--- src/rtl/reg_file_wr_arbiter_if.sv ---
// ---------------------------------------------------------------------------
// reg_file_wr_arbiter_if
// Bundles the two requester handshakes and the register-file write bus of
// reg_file_wr_arbiter.
//
// Signals:
//   req_a / addr_a / data_a  requester A write request, target and data
//   req_b / addr_b / data_b  requester B write request, target and data
//   ack_a / ack_b            one-cycle grant pulses back to the requesters
//   ce                       one-hot clock enables, one per register slice
//   wdata                    shared write data fed to every slice
//   init_done                high once the power-on clear has finished
//   busy                     high while clearing or issuing a write
//
// Modports:
//   master  requester / register-file side (drives requests)
//   slave   arbiter side (drives acks and the write bus)
// ---------------------------------------------------------------------------
interface reg_file_wr_arbiter_if #(
  parameter int WIDTH = 16,
  parameter int NREG  = 8,
  parameter int AW    = 3
);

  logic             req_a;
  logic [AW-1:0]    addr_a;
  logic [WIDTH-1:0] data_a;
  logic             req_b;
  logic [AW-1:0]    addr_b;
  logic [WIDTH-1:0] data_b;
  logic             ack_a;
  logic             ack_b;
  logic [NREG-1:0]  ce;
  logic [WIDTH-1:0] wdata;
  logic             init_done;
  logic             busy;

  modport master (
    output req_a, addr_a, data_a, req_b, addr_b, data_b,
    input  ack_a, ack_b, ce, wdata, init_done, busy
  );

  modport slave (
    input  req_a, addr_a, data_a, req_b, addr_b, data_b,
    output ack_a, ack_b, ce, wdata, init_done, busy
  );

endinterface

--- src/rtl/reg_file_wr_arbiter.sv ---
// ---------------------------------------------------------------------------
// reg_file_wr_arbiter
// Write-port controller for a bank of NREG clock-enabled WIDTH-bit register
// slices. After reset it zeroes every register one per cycle, then grants
// writes from two requesters (A, B) with round-robin priority on ties.
// A granted write holds ce/wdata/ack for exactly one cycle, followed by one
// WRITE cycle during which requests are ignored.
//
// Ports:
//   clk   in   system clock, rising edge
//   rst   in   asynchronous active-high reset
//   bus   slave modport of reg_file_wr_arbiter_if (requests in; ack_a,
//         ack_b, ce, wdata, init_done, busy out -- all registered)
//
// Optional feature:
//   REG0_ZERO_EN  when defined, register 0 is read-only zero: a granted
//                 write to address 0 is still acknowledged but its ce stays
//                 0. The clear sequence still writes register 0.
// ---------------------------------------------------------------------------
module reg_file_wr_arbiter #(
  parameter int WIDTH = 16,
  parameter int NREG  = 8,
  parameter int AW    = $clog2(NREG)
) (
  input logic                    clk,
  input logic                    rst,
  reg_file_wr_arbiter_if.slave   bus
);

  typedef enum logic [1:0] {
    ST_CLR,
    ST_IDLE,
    ST_WRITE
  } state_t;

  // Last-granted marker: 0 = A, 1 = B.
  localparam logic GNT_A = 1'b0;
  localparam logic GNT_B = 1'b1;

  state_t           r_state;
  logic [AW-1:0]    r_clrPtr;
  logic             r_lastGnt;
  logic [NREG-1:0]  r_ce;
  logic [WIDTH-1:0] r_wdata;
  logic             r_ackA;
  logic             r_ackB;
  logic             r_initDone;
  logic             r_busy;

  logic             w_grantA;
  logic             w_grantB;
  logic [AW-1:0]    w_gntAddr;
  logic [WIDTH-1:0] w_gntData;
  logic [NREG-1:0]  w_gntCe;
  logic [NREG-1:0]  w_clrCe;

  // A lone requester always wins; on a tie the one that did not win last
  // time gets the grant, so neither side can be starved.
  assign w_grantA  = bus.req_a && (!bus.req_b || (r_lastGnt == GNT_B));
  assign w_grantB  = bus.req_b && (!bus.req_a || (r_lastGnt == GNT_A));
  assign w_gntAddr = w_grantA ? bus.addr_a : bus.addr_b;
  assign w_gntData = w_grantA ? bus.data_a : bus.data_b;

  assign w_clrCe   = {{(NREG-1){1'b0}}, 1'b1} << r_clrPtr;

`ifdef REG0_ZERO_EN
  // Register 0 is hard zero: suppress its enable but keep the handshake.
  assign w_gntCe   = (w_gntAddr == '0) ? '0
                                       : ({{(NREG-1){1'b0}}, 1'b1} << w_gntAddr);
`else
  assign w_gntCe   = {{(NREG-1){1'b0}}, 1'b1} << w_gntAddr;
`endif

  // Main FSM. Every output is a register updated here so the slices and the
  // requesters see glitch-free signals for a full cycle after each edge.
  always_ff @(posedge clk or posedge rst) begin
    if (rst) begin
      r_state    <= ST_CLR;
      r_clrPtr   <= '0;
      r_lastGnt  <= GNT_B;
      r_ce       <= '0;
      r_wdata    <= '0;
      r_ackA     <= 1'b0;
      r_ackB     <= 1'b0;
      r_initDone <= 1'b0;
      r_busy     <= 1'b1;
    end else begin
      unique case (r_state)
        ST_CLR: begin
          // One register per cycle; requests are deliberately ignored.
          r_ce     <= w_clrCe;
          r_wdata  <= '0;
          r_ackA   <= 1'b0;
          r_ackB   <= 1'b0;
          r_busy   <= 1'b1;
          r_clrPtr <= r_clrPtr + AW'(1);
          if (r_clrPtr == AW'(NREG - 1)) begin
            r_state <= ST_IDLE;
          end
        end

        ST_IDLE: begin
          // init_done rises on the first edge taken in IDLE, which is also
          // the first edge at which a pending request can be granted.
          r_initDone <= 1'b1;
          if (w_grantA || w_grantB) begin
            r_ce      <= w_gntCe;
            r_wdata   <= w_gntData;
            r_ackA    <= w_grantA;
            r_ackB    <= w_grantB;
            r_busy    <= 1'b1;
            r_lastGnt <= w_grantA ? GNT_A : GNT_B;
            r_state   <= ST_WRITE;
          end else begin
            r_ce    <= '0;
            r_wdata <= '0;
            r_ackA  <= 1'b0;
            r_ackB  <= 1'b0;
            r_busy  <= 1'b0;
          end
        end

        ST_WRITE: begin
          // The slice captured the write at this edge; withdraw everything so
          // a requester dropping req on ack is never granted twice.
          r_ce    <= '0;
          r_wdata <= '0;
          r_ackA  <= 1'b0;
          r_ackB  <= 1'b0;
          r_busy  <= 1'b0;
          r_state <= ST_IDLE;
        end

        default: begin
          r_state <= ST_CLR;
        end
      endcase
    end
  end

  assign bus.ce        = r_ce;
  assign bus.wdata     = r_wdata;
  assign bus.ack_a     = r_ackA;
  assign bus.ack_b     = r_ackB;
  assign bus.init_done = r_initDone;
  assign bus.busy      = r_busy;

endmodule

--- src/flat_wrapper.sv ---
// flat-port wrapper written by rule: the top's interface ports become plain ports
module reg_file_wr_arbiter_flat 
#(
  parameter int WIDTH = 16,
  parameter int NREG  = 8,
  parameter int AW    = $clog2(NREG)
)
  (clk, rst, bus_req_a, bus_addr_a, bus_data_a, bus_req_b, bus_addr_b, bus_data_b, bus_ack_a, bus_ack_b, bus_ce, bus_wdata, bus_init_done, bus_busy);
  reg_file_wr_arbiter_if #(.WIDTH(WIDTH), .NREG(NREG), .AW(AW)) bus_i ();
  input logic clk;
  input logic rst;
  input wire logic [$bits(bus_i.req_a)-1:0] bus_req_a;
  input wire logic [$bits(bus_i.addr_a)-1:0] bus_addr_a;
  input wire logic [$bits(bus_i.data_a)-1:0] bus_data_a;
  input wire logic [$bits(bus_i.req_b)-1:0] bus_req_b;
  input wire logic [$bits(bus_i.addr_b)-1:0] bus_addr_b;
  input wire logic [$bits(bus_i.data_b)-1:0] bus_data_b;
  output wire logic [$bits(bus_i.ack_a)-1:0] bus_ack_a;
  output wire logic [$bits(bus_i.ack_b)-1:0] bus_ack_b;
  output wire logic [$bits(bus_i.ce)-1:0] bus_ce;
  output wire logic [$bits(bus_i.wdata)-1:0] bus_wdata;
  output wire logic [$bits(bus_i.init_done)-1:0] bus_init_done;
  output wire logic [$bits(bus_i.busy)-1:0] bus_busy;
  assign bus_i.req_a = bus_req_a;
  assign bus_i.addr_a = bus_addr_a;
  assign bus_i.data_a = bus_data_a;
  assign bus_i.req_b = bus_req_b;
  assign bus_i.addr_b = bus_addr_b;
  assign bus_i.data_b = bus_data_b;
  assign bus_ack_a = bus_i.ack_a;
  assign bus_ack_b = bus_i.ack_b;
  assign bus_ce = bus_i.ce;
  assign bus_wdata = bus_i.wdata;
  assign bus_init_done = bus_i.init_done;
  assign bus_busy = bus_i.busy;
  reg_file_wr_arbiter #(.WIDTH(WIDTH), .NREG(NREG), .AW(AW)) u_core (.clk(clk), .rst(rst), .bus(bus_i));
endmodule
--- config.mk ---
export PLATFORM = ihp-sg13g2
export DESIGN_NAME = reg_file_wr_arbiter_flat
export DESIGN_NICKNAME = d
export VERILOG_FILES = /design/src/rtl/reg_file_wr_arbiter_if.sv /design/src/rtl/reg_file_wr_arbiter.sv /design/src/flat_wrapper.sv
export SDC_FILE = /design/constraint.sdc
export NUM_CORES = 1
export LEC_CHECK = 0
export BUFFER_PORTS_ARGS = -buffer_cell sg13g2_buf_1
export CAP_MARGIN = 25
export CORE_MARGIN = 20
export CORE_UTILIZATION = 25
export CTS_BUF_LIST = sg13g2_buf_16
export DETAILED_ROUTE_END_ITERATION = 12
export GPL_TIMING_DRIVEN = 0
export PLACE_DENSITY_LB_ADDON = 0.12
export SLEW_MARGIN = 20
export SYNTH_ARGS = -nofsm -noshare
export SYNTH_HDL_FRONTEND = slang
export SYNTH_SLANG_ARGS = --single-unit
--- constraint.sdc ---
create_clock -name clk -period 1.2 [get_ports clk]
set_clock_uncertainty 0.2 [all_clocks]
set_input_delay 0.12 -clock clk [delete_from_list [all_inputs] [get_ports clk]]
set_output_delay 0.12 -clock clk [all_outputs]
set_load 0.1 [all_outputs]
--- ihp-sg13g2_excerpts/config.mk ---
# From ihp-sg13g2/config.mk (excerpt)
# A value set with ?= is a default, which the design's own settings replace.
export DONT_USE_CELLS += \
sg13g2_lgcp_1 \
sg13g2_sighold \
sg13g2_slgcp_1 \
sg13g2_dfrbp_2
export CORE_MARGIN ?= 17.5
export PLACE_DENSITY ?= 0.65
export MIN_ROUTING_LAYER    ?= Metal2
export MAX_ROUTING_LAYER    ?= Metal5
--- ihp-sg13g2_excerpts/tech.lef ---
# From ihp-sg13g2/lef/sg13g2_tech.lef (excerpt)
LAYER Metal2
  TYPE ROUTING ;
  DIRECTION VERTICAL ;
  PITCH 0.48 ;
  WIDTH 0.20 ;
END Metal2
LAYER Metal3
  TYPE ROUTING ;
  DIRECTION HORIZONTAL ;
  PITCH 0.42 ;
  WIDTH 0.20 ;
END Metal3
LAYER Metal4
  TYPE ROUTING ;
  DIRECTION VERTICAL ;
  PITCH 0.48 ;
  WIDTH 0.20 ;
END Metal4
LAYER Metal5
  TYPE ROUTING ;
  DIRECTION HORIZONTAL ;
  PITCH 0.42 ;
  WIDTH 0.20 ;
END Metal5
# From ihp-sg13g2/lef/sg13g2_stdcell.lef (excerpt)
SITE CoreSite
  CLASS CORE ;
  SIZE 0.48 BY 3.78 ;
END CoreSite
--- ihp-sg13g2_excerpts/setRC.tcl ---
# From ihp-sg13g2/setRC.tcl (excerpt)
# kohm/um and pF/um, for estimates until the routed wires are extracted.
set_layer_rc -layer Metal2 -resistance 2.53519E-03 -capacitance 1.69121E-04
set_layer_rc -layer Metal3 -resistance 1.54329E-03 -capacitance 1.82832E-04
set_layer_rc -layer Metal4 -resistance 6.31424E-04 -capacitance 1.66454E-04
set_layer_rc -layer Metal5 -resistance 6.84051E-04 -capacitance 8.57431E-05
set_wire_rc -signal -resistance 2.07259E-03 -capacitance 1.73072E-04
set_wire_rc -clock -resistance 2.48603E-03 -capacitance 1.44812E-04
--- ihp-sg13g2_excerpts/cells.lib ---
/* An excerpt, not the whole library; the values are those that the flow read. Cells: for some kinds
   of gate, the type with the most total area after synthesis of the first run. It also covers part
   of the worst setup path after synthesis of the first run. Some of that path's arcs have their
   delay table, in full. Of an arc's conditions, only those that set its delay on the path are kept.
   Other cells, attributes and tables are omitted. */
/* ihp-sg13g2/lib/sg13g2_stdcell_typ_1p20V_25C.lib */
library (sg13g2_stdcell_typ_1p20V_25C) {
  delay_model : table_lookup;
  capacitive_load_unit (1,pf);
  leakage_power_unit : "1pW";
  time_unit : "1ns";
  voltage_unit : "1V";
  nom_temperature : 25;
  nom_voltage : 1.2;
  operating_conditions (sg13g2_stdcell_typ_1p20V_25C) {
    process : 1;
    temperature : 25;
    voltage : 1.2;
  }
  lu_table_template (TIMING_DELAY_7x7ds1) {
    variable_1 : input_net_transition;
    variable_2 : total_output_net_capacitance;
  }
  cell (sg13g2_a221oi_1) {
    area : 14.5152;
    pin (Y) {
      direction : "output";
      function : "!((A1*A2)+(B1*B2)+C1)";
      timing () {
        related_pin : "A1";
        timing_sense : negative_unate;
        timing_type : combinational;
        when : "(A2 * !B1 * !B2 * !C1)";
        cell_fall (TIMING_DELAY_7x7ds1) {
          index_1 ("0.0186, 0.0966, 0.174, 0.3294, 0.6408, 1.263, 2.5074");
          index_2 ("0.001, 0.0234, 0.039, 0.0648, 0.108, 0.18, 0.3");
          values ( \
            "0.0513112, 0.151401, 0.216943, 0.323935, 0.502083, 0.797444, 1.28912", \
            "0.0874307, 0.193523, 0.25923, 0.36619, 0.54412, 0.839857, 1.33134", \
            "0.111719, 0.232021, 0.300224, 0.408135, 0.586031, 0.881494, 1.37388", \
            "0.147314, 0.294523, 0.372509, 0.488092, 0.669152, 0.964636, 1.45568", \
            "0.197578, 0.389442, 0.485829, 0.623048, 0.824796, 1.13196, 1.62447", \
            "0.264848, 0.524419, 0.650969, 0.827479, 1.07415, 1.42764, 1.95458", \
            "0.351872, 0.70733, 0.880998, 1.11602, 1.44133, 1.88687, 2.51316" \
          );
        }
      }
    }
    pin (A1) {
      direction : "input";
      capacitance : 0.00296655;
      rise_capacitance : 0.00294125;
      fall_capacitance : 0.00299185;
    }
    pin (A2) {
      direction : "input";
      capacitance : 0.00300247;
      rise_capacitance : 0.00305076;
      fall_capacitance : 0.00295419;
    }
    pin (B1) {
      direction : "input";
      capacitance : 0.00292453;
      rise_capacitance : 0.00291621;
      fall_capacitance : 0.00293285;
    }
    pin (B2) {
      direction : "input";
      capacitance : 0.00302059;
      rise_capacitance : 0.00308525;
      fall_capacitance : 0.00295594;
    }
    pin (C1) {
      direction : "input";
      capacitance : 0.0028559;
      rise_capacitance : 0.00293337;
      fall_capacitance : 0.00277843;
    }
  }
  cell (sg13g2_a22oi_1) {
    area : 10.8486;
    cell_leakage_power : 138.865;
    pin (Y) {
      direction : "output";
      function : "!((A1*A2)+(B1*B2))";
    }
    pin (A1) {
      direction : "input";
      capacitance : 0.00310361;
      rise_capacitance : 0.00308057;
      fall_capacitance : 0.00312665;
    }
    pin (A2) {
      direction : "input";
      capacitance : 0.00309569;
      rise_capacitance : 0.00314706;
      fall_capacitance : 0.00304433;
    }
    pin (B1) {
      direction : "input";
      capacitance : 0.00303787;
      rise_capacitance : 0.00317505;
      fall_capacitance : 0.0029007;
    }
    pin (B2) {
      direction : "input";
      capacitance : 0.00301539;
      rise_capacitance : 0.00307879;
      fall_capacitance : 0.002952;
    }
  }
  cell (sg13g2_dfrbpq_1) {
    area : 48.9888;
    cell_leakage_power : 510.516;
    pin (Q) {
      direction : "output";
      function : "IQ";
    }
    pin (CLK) {
      direction : "input";
      capacitance : 0.00276968;
      rise_capacitance : 0.00296935;
      fall_capacitance : 0.00253673;
    }
    pin (D) {
      direction : "input";
      capacitance : 0.00141962;
      rise_capacitance : 0.00140953;
      fall_capacitance : 0.00142972;
    }
    pin (RESET_B) {
      direction : "input";
      capacitance : 0.00508666;
      rise_capacitance : 0.00509659;
      fall_capacitance : 0.00507838;
    }
    ff (IQ,IQN) {
      clear : "RESET_B'";
      clocked_on : "CLK";
      next_state : "D";
    }
  }
  cell (sg13g2_mux2_1) {
    area : 18.144;
    cell_leakage_power : 246.339;
    pin (X) {
      direction : "output";
      function : "(!S*A0)+(S*A1)";
    }
    pin (A0) {
      direction : "input";
      capacitance : 0.00278055;
      rise_capacitance : 0.00282301;
      fall_capacitance : 0.00273808;
    }
    pin (A1) {
      direction : "input";
      capacitance : 0.00288461;
      rise_capacitance : 0.0029269;
      fall_capacitance : 0.00284232;
    }
    pin (S) {
      direction : "input";
      capacitance : 0.00505031;
      rise_capacitance : 0.00509659;
      fall_capacitance : 0.00500403;
    }
  }
  cell (sg13g2_nand2_1) {
    area : 7.2576;
    cell_leakage_power : 81.2456;
    pin (Y) {
      direction : "output";
      function : "!(A*B)";
    }
    pin (A) {
      direction : "input";
      capacitance : 0.00288593;
      rise_capacitance : 0.00292764;
      fall_capacitance : 0.00284422;
    }
    pin (B) {
      direction : "input";
      capacitance : 0.00297812;
      rise_capacitance : 0.00309603;
      fall_capacitance : 0.0028602;
    }
  }
  cell (sg13g2_nand2_2) {
    area : 10.8864;
    pin (Y) {
      direction : "output";
      function : "!(A*B)";
      timing () {
        related_pin : "B";
        timing_sense : negative_unate;
        timing_type : combinational;
        cell_fall (TIMING_DELAY_7x7ds1) {
          index_1 ("0.0186, 0.0966, 0.174, 0.3294, 0.6408, 1.263, 2.5074");
          index_2 ("0.001, 0.0468, 0.078, 0.1296, 0.216, 0.36, 0.6");
          values ( \
            "0.0335398, 0.133185, 0.199677, 0.309473, 0.493418, 0.799786, 1.31017", \
            "0.0573555, 0.170153, 0.237361, 0.347459, 0.53152, 0.838136, 1.34871", \
            "0.0707263, 0.201703, 0.271956, 0.383336, 0.567648, 0.874229, 1.38559", \
            "0.0874377, 0.253501, 0.332187, 0.450887, 0.638709, 0.946017, 1.45676", \
            "0.109149, 0.33448, 0.431088, 0.567201, 0.771483, 1.08904, 1.60204", \
            "0.141235, 0.454795, 0.580609, 0.752435, 0.993675, 1.34648, 1.8855", \
            "0.190172, 0.620193, 0.797667, 1.02807, 1.33693, 1.76615, 2.37824" \
          );
        }
      }
    }
    pin (A) {
      direction : "input";
      capacitance : 0.00559162;
      rise_capacitance : 0.00568422;
      fall_capacitance : 0.00549903;
    }
    pin (B) {
      direction : "input";
      capacitance : 0.00571313;
      rise_capacitance : 0.00595231;
      fall_capacitance : 0.00547395;
    }
  }
  cell (sg13g2_o21ai_1) {
    area : 9.072;
    cell_leakage_power : 126.64;
    pin (Y) {
      direction : "output";
      function : "!((A1+A2)*B1)";
    }
    pin (A1) {
      direction : "input";
      capacitance : 0.00337155;
      rise_capacitance : 0.00346418;
      fall_capacitance : 0.00327892;
    }
    pin (A2) {
      direction : "input";
      capacitance : 0.0033406;
      rise_capacitance : 0.00352754;
      fall_capacitance : 0.00315366;
    }
    pin (B1) {
      direction : "input";
      capacitance : 0.00320963;
      rise_capacitance : 0.00329962;
      fall_capacitance : 0.00311964;
    }
  }
}
======== Yosys cells after proc, flatten, opt, wreduce, memory -nomap -nowiden ========
Cells that the tools add are included.
storage, ports and cells
  output and inout port bits .............. 28
  bits of input ports ..................... 42
  word-level logic and storage cells ...... 47
  register bits after elaboration ......... 34
operators by class
  add/sub/neg operators ................... 1
  shift operators ......................... 2
  eq/ne operators ......................... 5
  bitwise logic cells ..................... 1
  mux-type cells .......................... 16
  reductions and logical operators ........ 13
operators with widths
  kind                                                                   count
  16-bit 2-to-1 mux                                                      2
  16-bit one-hot mux with 2 select lines                                 1
  8-bit one-hot mux with 3 select lines                                  1
  1-bit by 3-bit left shift with 8-bit output, first input constant      2
  8-bit 2-to-1 mux                                                       1
  2-bit one-hot mux with 3 select lines                                  1
  1-bit 2-to-1 mux                                                       4
  2-bit 2-to-1 mux                                                       2
  2-bit by 1-bit != test with 1-bit output, second input constant        2
  1-bit one-hot mux with 2 select lines                                  2
  2-bit AND reduction                                                    2
  3-bit by 1-bit adder with 3-bit output, second input constant          1
  3-bit equality test, second input constant                             1
  1-bit logical OR                                                       3
  3-bit 2-to-1 mux                                                       1
  1-bit one-hot mux with 3 select lines                                  1
  3-bit nonzero test                                                     1
  2-bit by 1-bit equality test with 1-bit output, second input constant  1
  2-bit equality test, second input constant                             1
  1-bit logical AND                                                      2
  1-bit logical NOT                                                      2
  2-bit logical NOT                                                      1
  2-bit nonzero test                                                     1
  2-bit OR reduction                                                     1
  1-bit NOT                                                              1

======== Longest topological paths before layout ========
Gate-level depths: netlist of the first run.
  depth after elaboration ................. 7
  gate-level depth with buffers ........... 6
  depth with buffers taken out ............ 5

======== Worst setup path after synthesis of the first run ========
No wires, ideal clock.
  kind .................................... register -> register
  from .................................... register u_core.r_lastGnt
  to ...................................... register u_core.r_ce[0] (netlist: u_core.bus.ce[0])
  period minus slack after synthesis ...... 1107 ps
  setup time .............................. 127 ps
  data arrival time ....................... 780 ps
  stages on the path, launching flop included .. 6
  path slack .............................. 93 ps
  buffers on the path ..................... 0
  required time ........................... 873 ps
  path through ............................ dfrbpq_1 > nand2_2 > nand2_2 > a221oi_1 > a221oi_1 > a21oi_1
between the ends
  word-level cells in the longest chain between the ends .. 6
  elaborated cells on any way between the ends .. 10
  classes of those cells .................. shift: 1; mux: 3; bitwise: 1; reduce/logical: 5
ends and longest elaborated chain
  what                                                                             RTL line                                               source
  from (decl)                                                                      reg_file_wr_arbiter.sv:42                              logic r_lastGnt;
  from (signal assigned)                                                           reg_file_wr_arbiter.sv:112                             r_lastGnt <= w_grantA ? GNT_A : GNT_B;
  1-bit logical OR or 1-bit NOT (tied branches)                                    reg_file_wr_arbiter.sv:59, reg_file_wr_arbiter.sv:60
  1-bit logical AND or 1-bit logical OR (tied branches)                            reg_file_wr_arbiter.sv:59, reg_file_wr_arbiter.sv:60
  3-bit 2-to-1 mux or 1-bit logical AND (tied branches)                            reg_file_wr_arbiter.sv:61, reg_file_wr_arbiter.sv:60
  1-bit by 3-bit left shift with 8-bit output or 1-bit logical OR (tied branches)  reg_file_wr_arbiter.sv:71, reg_file_wr_arbiter.sv:106
  8-bit 2-to-1 mux (*)                                                             reg_file_wr_arbiter.sv:106                             if (w_grantA || w_grantB) begin
  8-bit one-hot mux with 3 select lines (*)                                        reg_file_wr_arbiter.sv:88                              unique case (r_state)
  to (signal assigned)                                                             reg_file_wr_arbiter.sv:91                              r_ce <= w_clrCe;
  to (signal assigned)                                                             reg_file_wr_arbiter.sv:107                             r_ce <= w_gntCe;
  to (decl)                                                                        reg_file_wr_arbiter.sv:43                              logic [NREG-1:0] r_ce;
Mark *: on every way between the ends. The rest lies on a longest branch, timed or not.
A chain may end at the register's enable or synchronous reset.

======== Final worst setup path of the first run ========
  from .................................... register u_core.r_state[0]
  to ...................................... register u_core.r_ce[0] (netlist: u_core.bus.ce[0])
between the ends
  word-level cells in the longest chain between the ends .. 2
  elaborated cells on any way between the ends .. 5
  classes of those cells .................. eq/ne: 2; mux: 1; reduce/logical: 2
ends and longest elaborated chain
  what                                                                         RTL line                    source
  from (decl)                                                                  reg_file_wr_arbiter.sv:40   state_t r_state;
  from (signal assigned)                                                       reg_file_wr_arbiter.sv:78   r_state <= ST_CLR;
  from (signal assigned)                                                       reg_file_wr_arbiter.sv:98   r_state <= ST_IDLE;
  from (signal assigned)                                                       reg_file_wr_arbiter.sv:113  r_state <= ST_WRITE;
  2-bit equality test, or another cell as far along                            reg_file_wr_arbiter.sv:88
  8-bit one-hot mux with 3 select lines or 3-bit nonzero test (tied branches)  --
Several ways; a longest one is shown, not always the timed one.

======== The excerpt's cells in the synthesized netlist of the first run ========
instances and area
  cell              count  area of all instances (um^2)
  dfrbpq_1          34     1665.6
  o21ai_1           24     217.7
  mux2_1            9      163.3
  nand2_1           20     145.2
  a22oi_1           12     130.2
  a221oi_1          4      58.1
  nand2_2           2      21.8
  other types (14)  78     642.3
  all cells         183    3044.1

======== Cell delays on the worst setup path before layout of the first run ========
No wires, ideal clock.
launch
  kind .................................... register -> register
  clock arrival at the launching flip-flop .. 0.0000 ns
arcs
  cell      pins    transitions  slew at the input (ns)  output load (pF)  arc delay (ns)
  dfrbpq_1  CLK->Q  rise->fall   0.0000                  0.0105            0.1685
  nand2_2   B->Y    fall->rise   0.0417                  0.0146            0.0529
  nand2_2   B->Y    rise->fall   0.0466                  0.0280            0.1037
  a221oi_1  A2->Y   fall->rise   0.0945                  0.0121            0.2477
  a221oi_1  A1->Y   rise->fall   0.2192                  0.0028            0.1324
  a21oi_1   B1->Y   fall->rise   0.1011                  0.0014            0.0750
end of the path
  data arrival time ....................... 0.7803 ns
  required time ........................... 0.8734 ns
  path slack .............................. 0.0932 ns

==> results of run 1 <==
==> power groups by stage <==
stage | combinational (mW) | clock (mW) | sequential (mW)
2_1_floorplan | 0.663 | 0 | 3.07
3_3_place_gp | 1.91 | 0 | 2.23
3_5_place_dp | 1.97 | 0 | 2.22
4_1_cts | 2.24 | 1.54 | 2.22
5_1_grt | 2.63 | 1.59 | 2.25
6_report | 2.48 | 1.52 | 2.22
==> sequential cells by signal (all words and copies together) (netlist names) <==
register and count:
u_core.bus.wdata 16, u_core.bus.ce 8, u_core.bus.init_done 1, u_core.bus.ack_b 1
u_core.bus.ack_a 1, u_core.r_lastGnt 1, u_core.r_state 2, u_core.r_clrPtr 3
u_core.bus.busy 1
==> cell usage after synthesis <==
library cell	count	area (um^2)
xnor2_1	1	14.5
nand2_2	2	21.8
mux2_1	9	163
inv_1	12	65.3
nand3_1	4	36.3
a22oi_1	12	130
a221oi_1	4	58.1
nand2_1	20	145
nor2_1	17	123
and2_1	10	90.7
o21ai_1	24	218
nand2b_1	6	54.4
a21o_1	1	12.7
nor2b_1	6	54.4
buf_2	4	36.3
inv_2	1	7.26
a21oi_1	8	72.6
buf_1	5	36.3
dfrbpq_1	34	1670
nor3_1	1	9.07
xor2_1	2	29.0
==> stage by stage <==
stage                     hold slack (ns)  cell area, um^2
final                             0.00433             4910
after global routing               0.0298             4910
after CTS                         0.00415             4630
after detailed placement           0.0748             3650
after global placement             0.0726             3550
after floorplan                    0.0375             3040
==> cells by family after synthesis <==
| family | count (synthesis) | share of synthesized area [%] |
|---|---|---|
| AND/OR/NAND/NOR | 66 | 17.6 |
| AO/OA/AOI/OAI | 49 | 16.1 |
| XOR/XNOR | 3 | 1.43 |
| multiplexers | 9 | 5.36 |
| buffers and inverters | 22 | 4.77 |
| flip-flops | 34 | 54.7 |
==> how the worst max path moves through the flow <==
stage | to | depth (start not counted)
after detailed placement | u_core.bus.ce[0] | 9
after CTS | u_core.bus.ce[3] | 7
after global placement | u_core.bus.ce[3] | 2
after floorplan | u_core.bus.ack_a | 1
after global routing | u_core.bus.ce[0] | 9
final | u_core.bus.ce[0] | 9
==> cell type report <==
class                      instances  area share [%]
sequential                        34            34.0
clock buffer                       9            8.31
timing repair buffer             122            26.4
inverter                          13            1.55
clock inverter                     6           0.665
multi-input combinational        127            25.5
buffer                             8            3.51
==> what timing repair did <==
item | CTS | global route
gates resized for setup | 26 | 24
setup buffers | 8 | 12
gates cloned | 0 | 0
hold buffers | 19 | 0
pin swaps | 2 | 7
hold endpoints to repair | 10 | 0
setup endpoints to repair | 24 | 34
==> worst register-to-register path, stage by stage (launching register included) <==
cell	delay, ns
dfrbpq_1	0.17
buf_2	0.08
buf_8	0.08
and2_1	0.07
buf_2	0.08
buf_8	0.08
buf_16	0.07
buf_16	0.07
a221oi_1	0.10
a21oi_1	0.06
==> per-layer routing <==
layer,vias to the layer above,GRT usage [%]
Metal5,-,0
Metal1,923,-
Metal4,0,0
Metal2,760,11.4
Metal3,18,8.94
==> run_results.csv, run 1 <==
group,metric,value,unit
clock_network,tritoncts,"built",
clock_network,htree_levels,3,
final_layout,multi_input_area,1250,um^2
yosys,synthesis.nets,225,
timing,setup_violations,0,
critical_path,crit_arrival,1.02,ns
clock_network,cts_sinks,34,
die,initial_core_util,26.2,%
hold_path,min_to,"u_core.bus.wdata[11]",
critical_path,rr_worst_depth,9,
die,die_width,150,um
timing,rsz0062_at_grt,"yes",
die,core.rowCount,28,
yosys,synth_cells,183,
placement,portBuffers,69,
yosys,yosysWarnings,1,
final_layout,diodes,0,
clock_network,clk_latency,0.16,ns
timing,finalWorstSetupSlack,0.0142,ns
routing,drc_errors,0,
routing,postRouteAntennaNets,0,
critical_path,path_cells,"buf_2, buf_8, and2_1, buf_2, buf_8, buf_16, buf_16, a221oi_1, a21oi_1",
critical_path,end_kind,"flip-flop",
final_layout,seq_area,1670,um^2
critical_path,critPathLaunchType,"flip-flop",
final_layout,fin_util,42.2,%
critical_path,crit_start,"u_core.r_state[0]",
clock_network,cts_max_path_buffers,2,
power_and_ir_drop,seq_power_share,35.7,%
routing,drt-metal2-wl,4.42,mm
clock_network,cts.clk_slew.worst_paths,0.02,ns
timing,min_period,1.19,ns
critical_path,critical_path_buf_inv_count,6,
routing,wl_metal4,85,um
clock_network,cts_inserted_buffers,9,
die,core,11600,um^2
critical_path,max_stage_delay,0.17,ns
power_and_ir_drop,pwr_density_cell,1270,nW/um^2
grt,antenna_found_initial,0,
power_and_ir_drop,p_comb_share,39.9,%
yosys,ys_types,21,
routing,topRoutingLayerUsed,"Metal4",
placement,dp.cells,266,
die,die_y,150,um
timing,slew_viol_final,0,
timing,drv_fanout,0,
grt,overflow,0,
yosys,ys_seq_area_share,54.7,%
power_and_ir_drop,finalPower,6.23,mW
routing,metal3_length,3.93,mm
final_layout,final_cell_mix,"88 x buf_1, 32 x dfrbpq_1, 24 x o21ai_1, 20 x nand2_1, 19 x dlygate4sd3_1",
hold_path,hold_path_class,"input pin to flip-flop",
routing,wire_per_inst,26.4,um
power_and_ir_drop,peakVddDrop,11100,uV
critical_path,crit_slowest_cell,"dfrbpq_1",
critical_path,required,1.04,ns
final_layout,final_common_cell,"buf_1",
status,outcome,"finished clean",
grt,grt_util_all_layers,5.02,%
critical_path,reg2reg_setup_slack,0.01,ns
final_layout,drive_above_1_share,13.2,%
placement,dpl.hpwl,6.29,mm
routing,drtIter0Drc,58,
final_layout,layout.nets,357,
die,tapCellCount,0,
timing,tns,0,ns
die,io_pins,70,
grt,grt_max_degree,9,
timing,tightest_slew,0.453,ns
grt,first_global_vias,1749,
placement,dp_slack,-0.422,ns
routing,dr_total_vias,1701,
power_and_ir_drop,p_clk_share,24.5,%
final_layout,fin_cells,319,
hold_path,hold_depth,3,
grt,grt_pass1_wl,11.9,mm
power_and_ir_drop,p_int,4.05,mW
critical_path,path_delay_family,"buffers and inverters",
final_layout,fillers,723,
die,die_area,22600,um^2
power_and_ir_drop,p_leak,461,nW
critical_path,r2r-start,"u_core.r_state[0]",
timing,max_freq,843,MHz
clock_network,cts-root-buf,"buf_16",
critical_path,timing.rr.end,"u_core.bus.ce[0]",
yosys,syn_area,3040,um^2
routing,totalWireLength,8.43,mm
yosys,syn-mean-instance-area,16.6,um^2
yosys,ys_ff_latch,34,
final_layout,syn_to_final_growth,61.3,%
routing,drtPass1Iterations,4,
critical_path,crit_fanout,8,
timing,period_share,98.8,%
job,cap_violations,0,
power_and_ir_drop,p_sw,2.18,mW
hold_path,worstHoldStart,"bus_data_a[11]",
timing,max-slew-margin-rel,81.9,%
placement,gp_congestion,0.571,
critical_path,critPathKind,"flip-flop to flip-flop",
routing,vias_per_cell,5.33,
power_and_ir_drop,swShare,34.9,%
timing,hold_viol_final,0,
No activity file was read; power rests on OpenSTA's default activity.
==> run 2: changes to the inputs <==
==> constraint.sdc (replaced) <==
create_clock -name clk -period 1.2 [get_ports clk]
set_clock_uncertainty 0.2 [all_clocks]
set_input_delay 0.24 -clock clk [delete_from_list [all_inputs] [get_ports clk]]
set_output_delay 0.24 -clock clk [all_outputs]
set_load 0.1 [all_outputs]
==> run 2 against run 1 <==
Net effect:
- the run now ends with negative setup slack unresolved
- hold slack gained 0.076 ns
- combinational power decreased by 10%
- worst setup slack worse by 0.044 ns
- non-clock buffer count down 26
- final area decreased by 11%
- core utilization shrank 4.5 points
- cell count down 8.2%
- count of clock-buffer cells in the layout is the same
- register-to-register slack worse by 0.04 ns
- critical path depth is 1 lower
- wire length decreased by 5.6%
- critical path type is now input pin to flip-flop
==> run_results.csv, run 2 (synthesis gave the netlist of run 1 again) <==
group,metric,value,unit
die,io_pins,70,
status,outcome,"finished with violations",
die,die_area,22600,um^2
power_and_ir_drop,p_sw,2.13,mW
timing,finalWorstSetupSlack,-0.0296,ns
power_and_ir_drop,p_int,3.85,mW
timing,min_period,1.23,ns
grt,overflow,0,
hold_path,hold_path_class,"flip-flop to flip-flop",
final_layout,final_common_cell,"buf_1",
routing,vias_per_cell,5.35,
final_layout,drive_above_1_share,14.3,%
critical_path,crit_fanout,6,
power_and_ir_drop,seq_power_share,37.2,%
die,core.rowCount,28,
routing,drt-metal2-wl,4.24,mm
clock_network,htree_levels,3,
die,core,11600,um^2
grt,grt_max_degree,9,
hold_path,min_to,"u_core.bus.wdata[4]",
final_layout,fin_cells,293,
status,violations,"negative setup slack",
timing,tightest_slew,0.455,ns
clock_network,cts_max_path_buffers,2,
final_layout,syn_to_final_growth,44.0,%
grt,grt_pass1_wl,11.6,mm
critical_path,required,1.03,ns
final_layout,fin_util,37.7,%
timing,period_share,102,%
clock_network,cts_inserted_buffers,9,
die,die_y,150,um
placement,gp_congestion,0.567,
final_layout,diodes,0,
power_and_ir_drop,p_leak,480,nW
power_and_ir_drop,pwr_density_cell,1360,nW/um^2
power_and_ir_drop,peakVddDrop,12000,uV
placement,dp.cells,266,
job,cap_violations,0,
timing,setup_violations,3,
timing,drv_fanout,0,
timing,hold_viol_final,0,
timing,max-slew-margin-rel,81.9,%
placement,placed_area,3650,um^2
routing,wire_per_inst,27.2,um
clock_network,cts.clk_slew.worst_paths,0.02,ns
hold_path,worstHoldStart,"u_core.bus.wdata[4]",
timing,slew_viol_final,0,
power_and_ir_drop,p_comb_share,37.4,%
clock_network,cts-root-buf,"buf_16",
clock_network,cts_sinks,34,
hold_path,hold_depth,2,
routing,drtPass1Iterations,4,
clock_network,holdBufCountCts,0,
final_layout,largest_reg_flops,16,
die,die_width,150,um
final_layout,layout.nets,331,
placement,portBuffers,69,
timing,max_freq,813,MHz
critical_path,timing.rr.end,"u_core.bus.ce[1]",
clock_network,clk_latency,0.16,ns
critical_path,r2r-start,"u_core.r_state[0]",
timing,rsz0062_at_grt,"yes",
routing,wl_metal4,31,um
clock_network,tritoncts,"built",
critical_path,crit_arrival,1.06,ns
final_layout,final_cell_mix,"83 x buf_1, 32 x dfrbpq_1, 24 x o21ai_1, 20 x nand2_1, 17 x inv_1",
placement,dpl.hpwl,6.32,mm
routing,totalWireLength,7.96,mm
routing,dr_total_vias,1567,
routing,postRouteAntennaNets,0,
grt,first_global_vias,1688,
grt,grt_util_all_layers,4.96,%
critical_path,critPathLaunchType,"input pin",
critical_path,rr_worst_depth,7,
power_and_ir_drop,swShare,35.6,%
critical_path,reg2reg_setup_slack,-0.03,ns
critical_path,critPathKind,"input pin to flip-flop",
critical_path,end_kind,"flip-flop",
final_layout,finalInstanceArea,4380,um^2
power_and_ir_drop,p_clk_share,25.5,%
routing,drc_errors,0,
die,initial_core_util,26.2,%
routing,drtIter0Drc,53,
grt,antenna_found_initial,0,
routing,metal3_length,3.69,mm
die,tapCellCount,0,
run 2: changes by cell type in the layout (fill, tap and decap cells not counted):
| cell | change |
|---|---|
| dlygate4sd3_1 | -19 |
| buf_1 | -5 |
| buf_16 | -5 |
| inv_2 | +2 |
| and2_1 | -1 |
| and2_2 | +1 |
| buf_2 | +1 |
| buf_4 | +1 |
| buf_8 | +1 |
| inv_1 | -1 |
| inv_4 | -1 |
run 2: worst max-delay path, cell delays in order:
cell and delay (ns):
buf_1 0.12, nor2_2 0.07, nand2b_1 0.12, buf_1 0.09, a221oi_1 0.11, buf_2 0.14
a221oi_1 0.09, a21oi_1 0.08
run 2: worst max path at each step:
stage / from / end / slack [ns]
2_1_floorplan: bus_req_b / u_core.bus.ce[0] / 0.04
3_3_place_gp: bus_req_a / u_core.bus.ce[0] / -0.29
3_5_place_dp: bus_req_a / u_core.bus.wdata[4] / -0.46
4_1_cts: rst / u_core.bus.wdata[1] / 0.002
5_1_grt: u_core.r_lastGnt / u_core.bus.ce[2] / -0.09
6_report: bus_req_a / u_core.bus.ce[1] / -0.03
run 2: stage by stage:
| step | hold WS (ns) | total power [mW] | TNS (ns) | worst slack (ns) |
|---|---|---|---|---|
| after global placement | 0.0720 | 4.14 | -4.46 | -0.287 |
| after global routing | 0.0838 | 6.22 | -0.612 | -0.0948 |
| after detailed placement | 0.0771 | 4.19 | -12.67 | -0.464 |
| after floorplan | 0.0784 | 3.73 | 0 | 0.0406 |
| final | 0.0802 | 5.98 | -0.0797 | -0.0296 |
| after CTS | 0.0753 | 5.95 | 0 | 0.00174 |
run 2: cell type report:
cell class                      instances  area (um^2)
Clock inverter                          6         32.7
Buffer                                  7          103
Sequential cell                        34         1670
Clock buffer                            9          408
Multi-Input combinational cell        127         1260
Fill cell                             760         7250
Timing Repair Buffer                   97          840
Inverter                               13         74.4
run 2: what timing repair did:
item,in CTS,in global routing
setup endpoints to repair,41,26
pin swaps,2,5
setup buffers,7,7
resized for setup,31,9
run 2: power by group through the flow:
stage,logic (mW),clock network [mW],registers (mW)
after CTS,2.18,1.55,2.22
after global routing,2.37,1.60,2.25
after global placement,1.92,0,2.22
after floorplan,0.663,0,3.07
final,2.23,1.52,2.22
after detailed placement,1.97,0,2.22
run 2: metal layers:
layer | up-vias | part of all wire [%] | track usage [%]
Metal5 | - | 0 | 0
Metal4 | 0 | 0.39 | 0
Metal3 | 11 | 46 | 8.51
Metal2 | 682 | 53 | 11.7
Metal1 | 874 | - | -
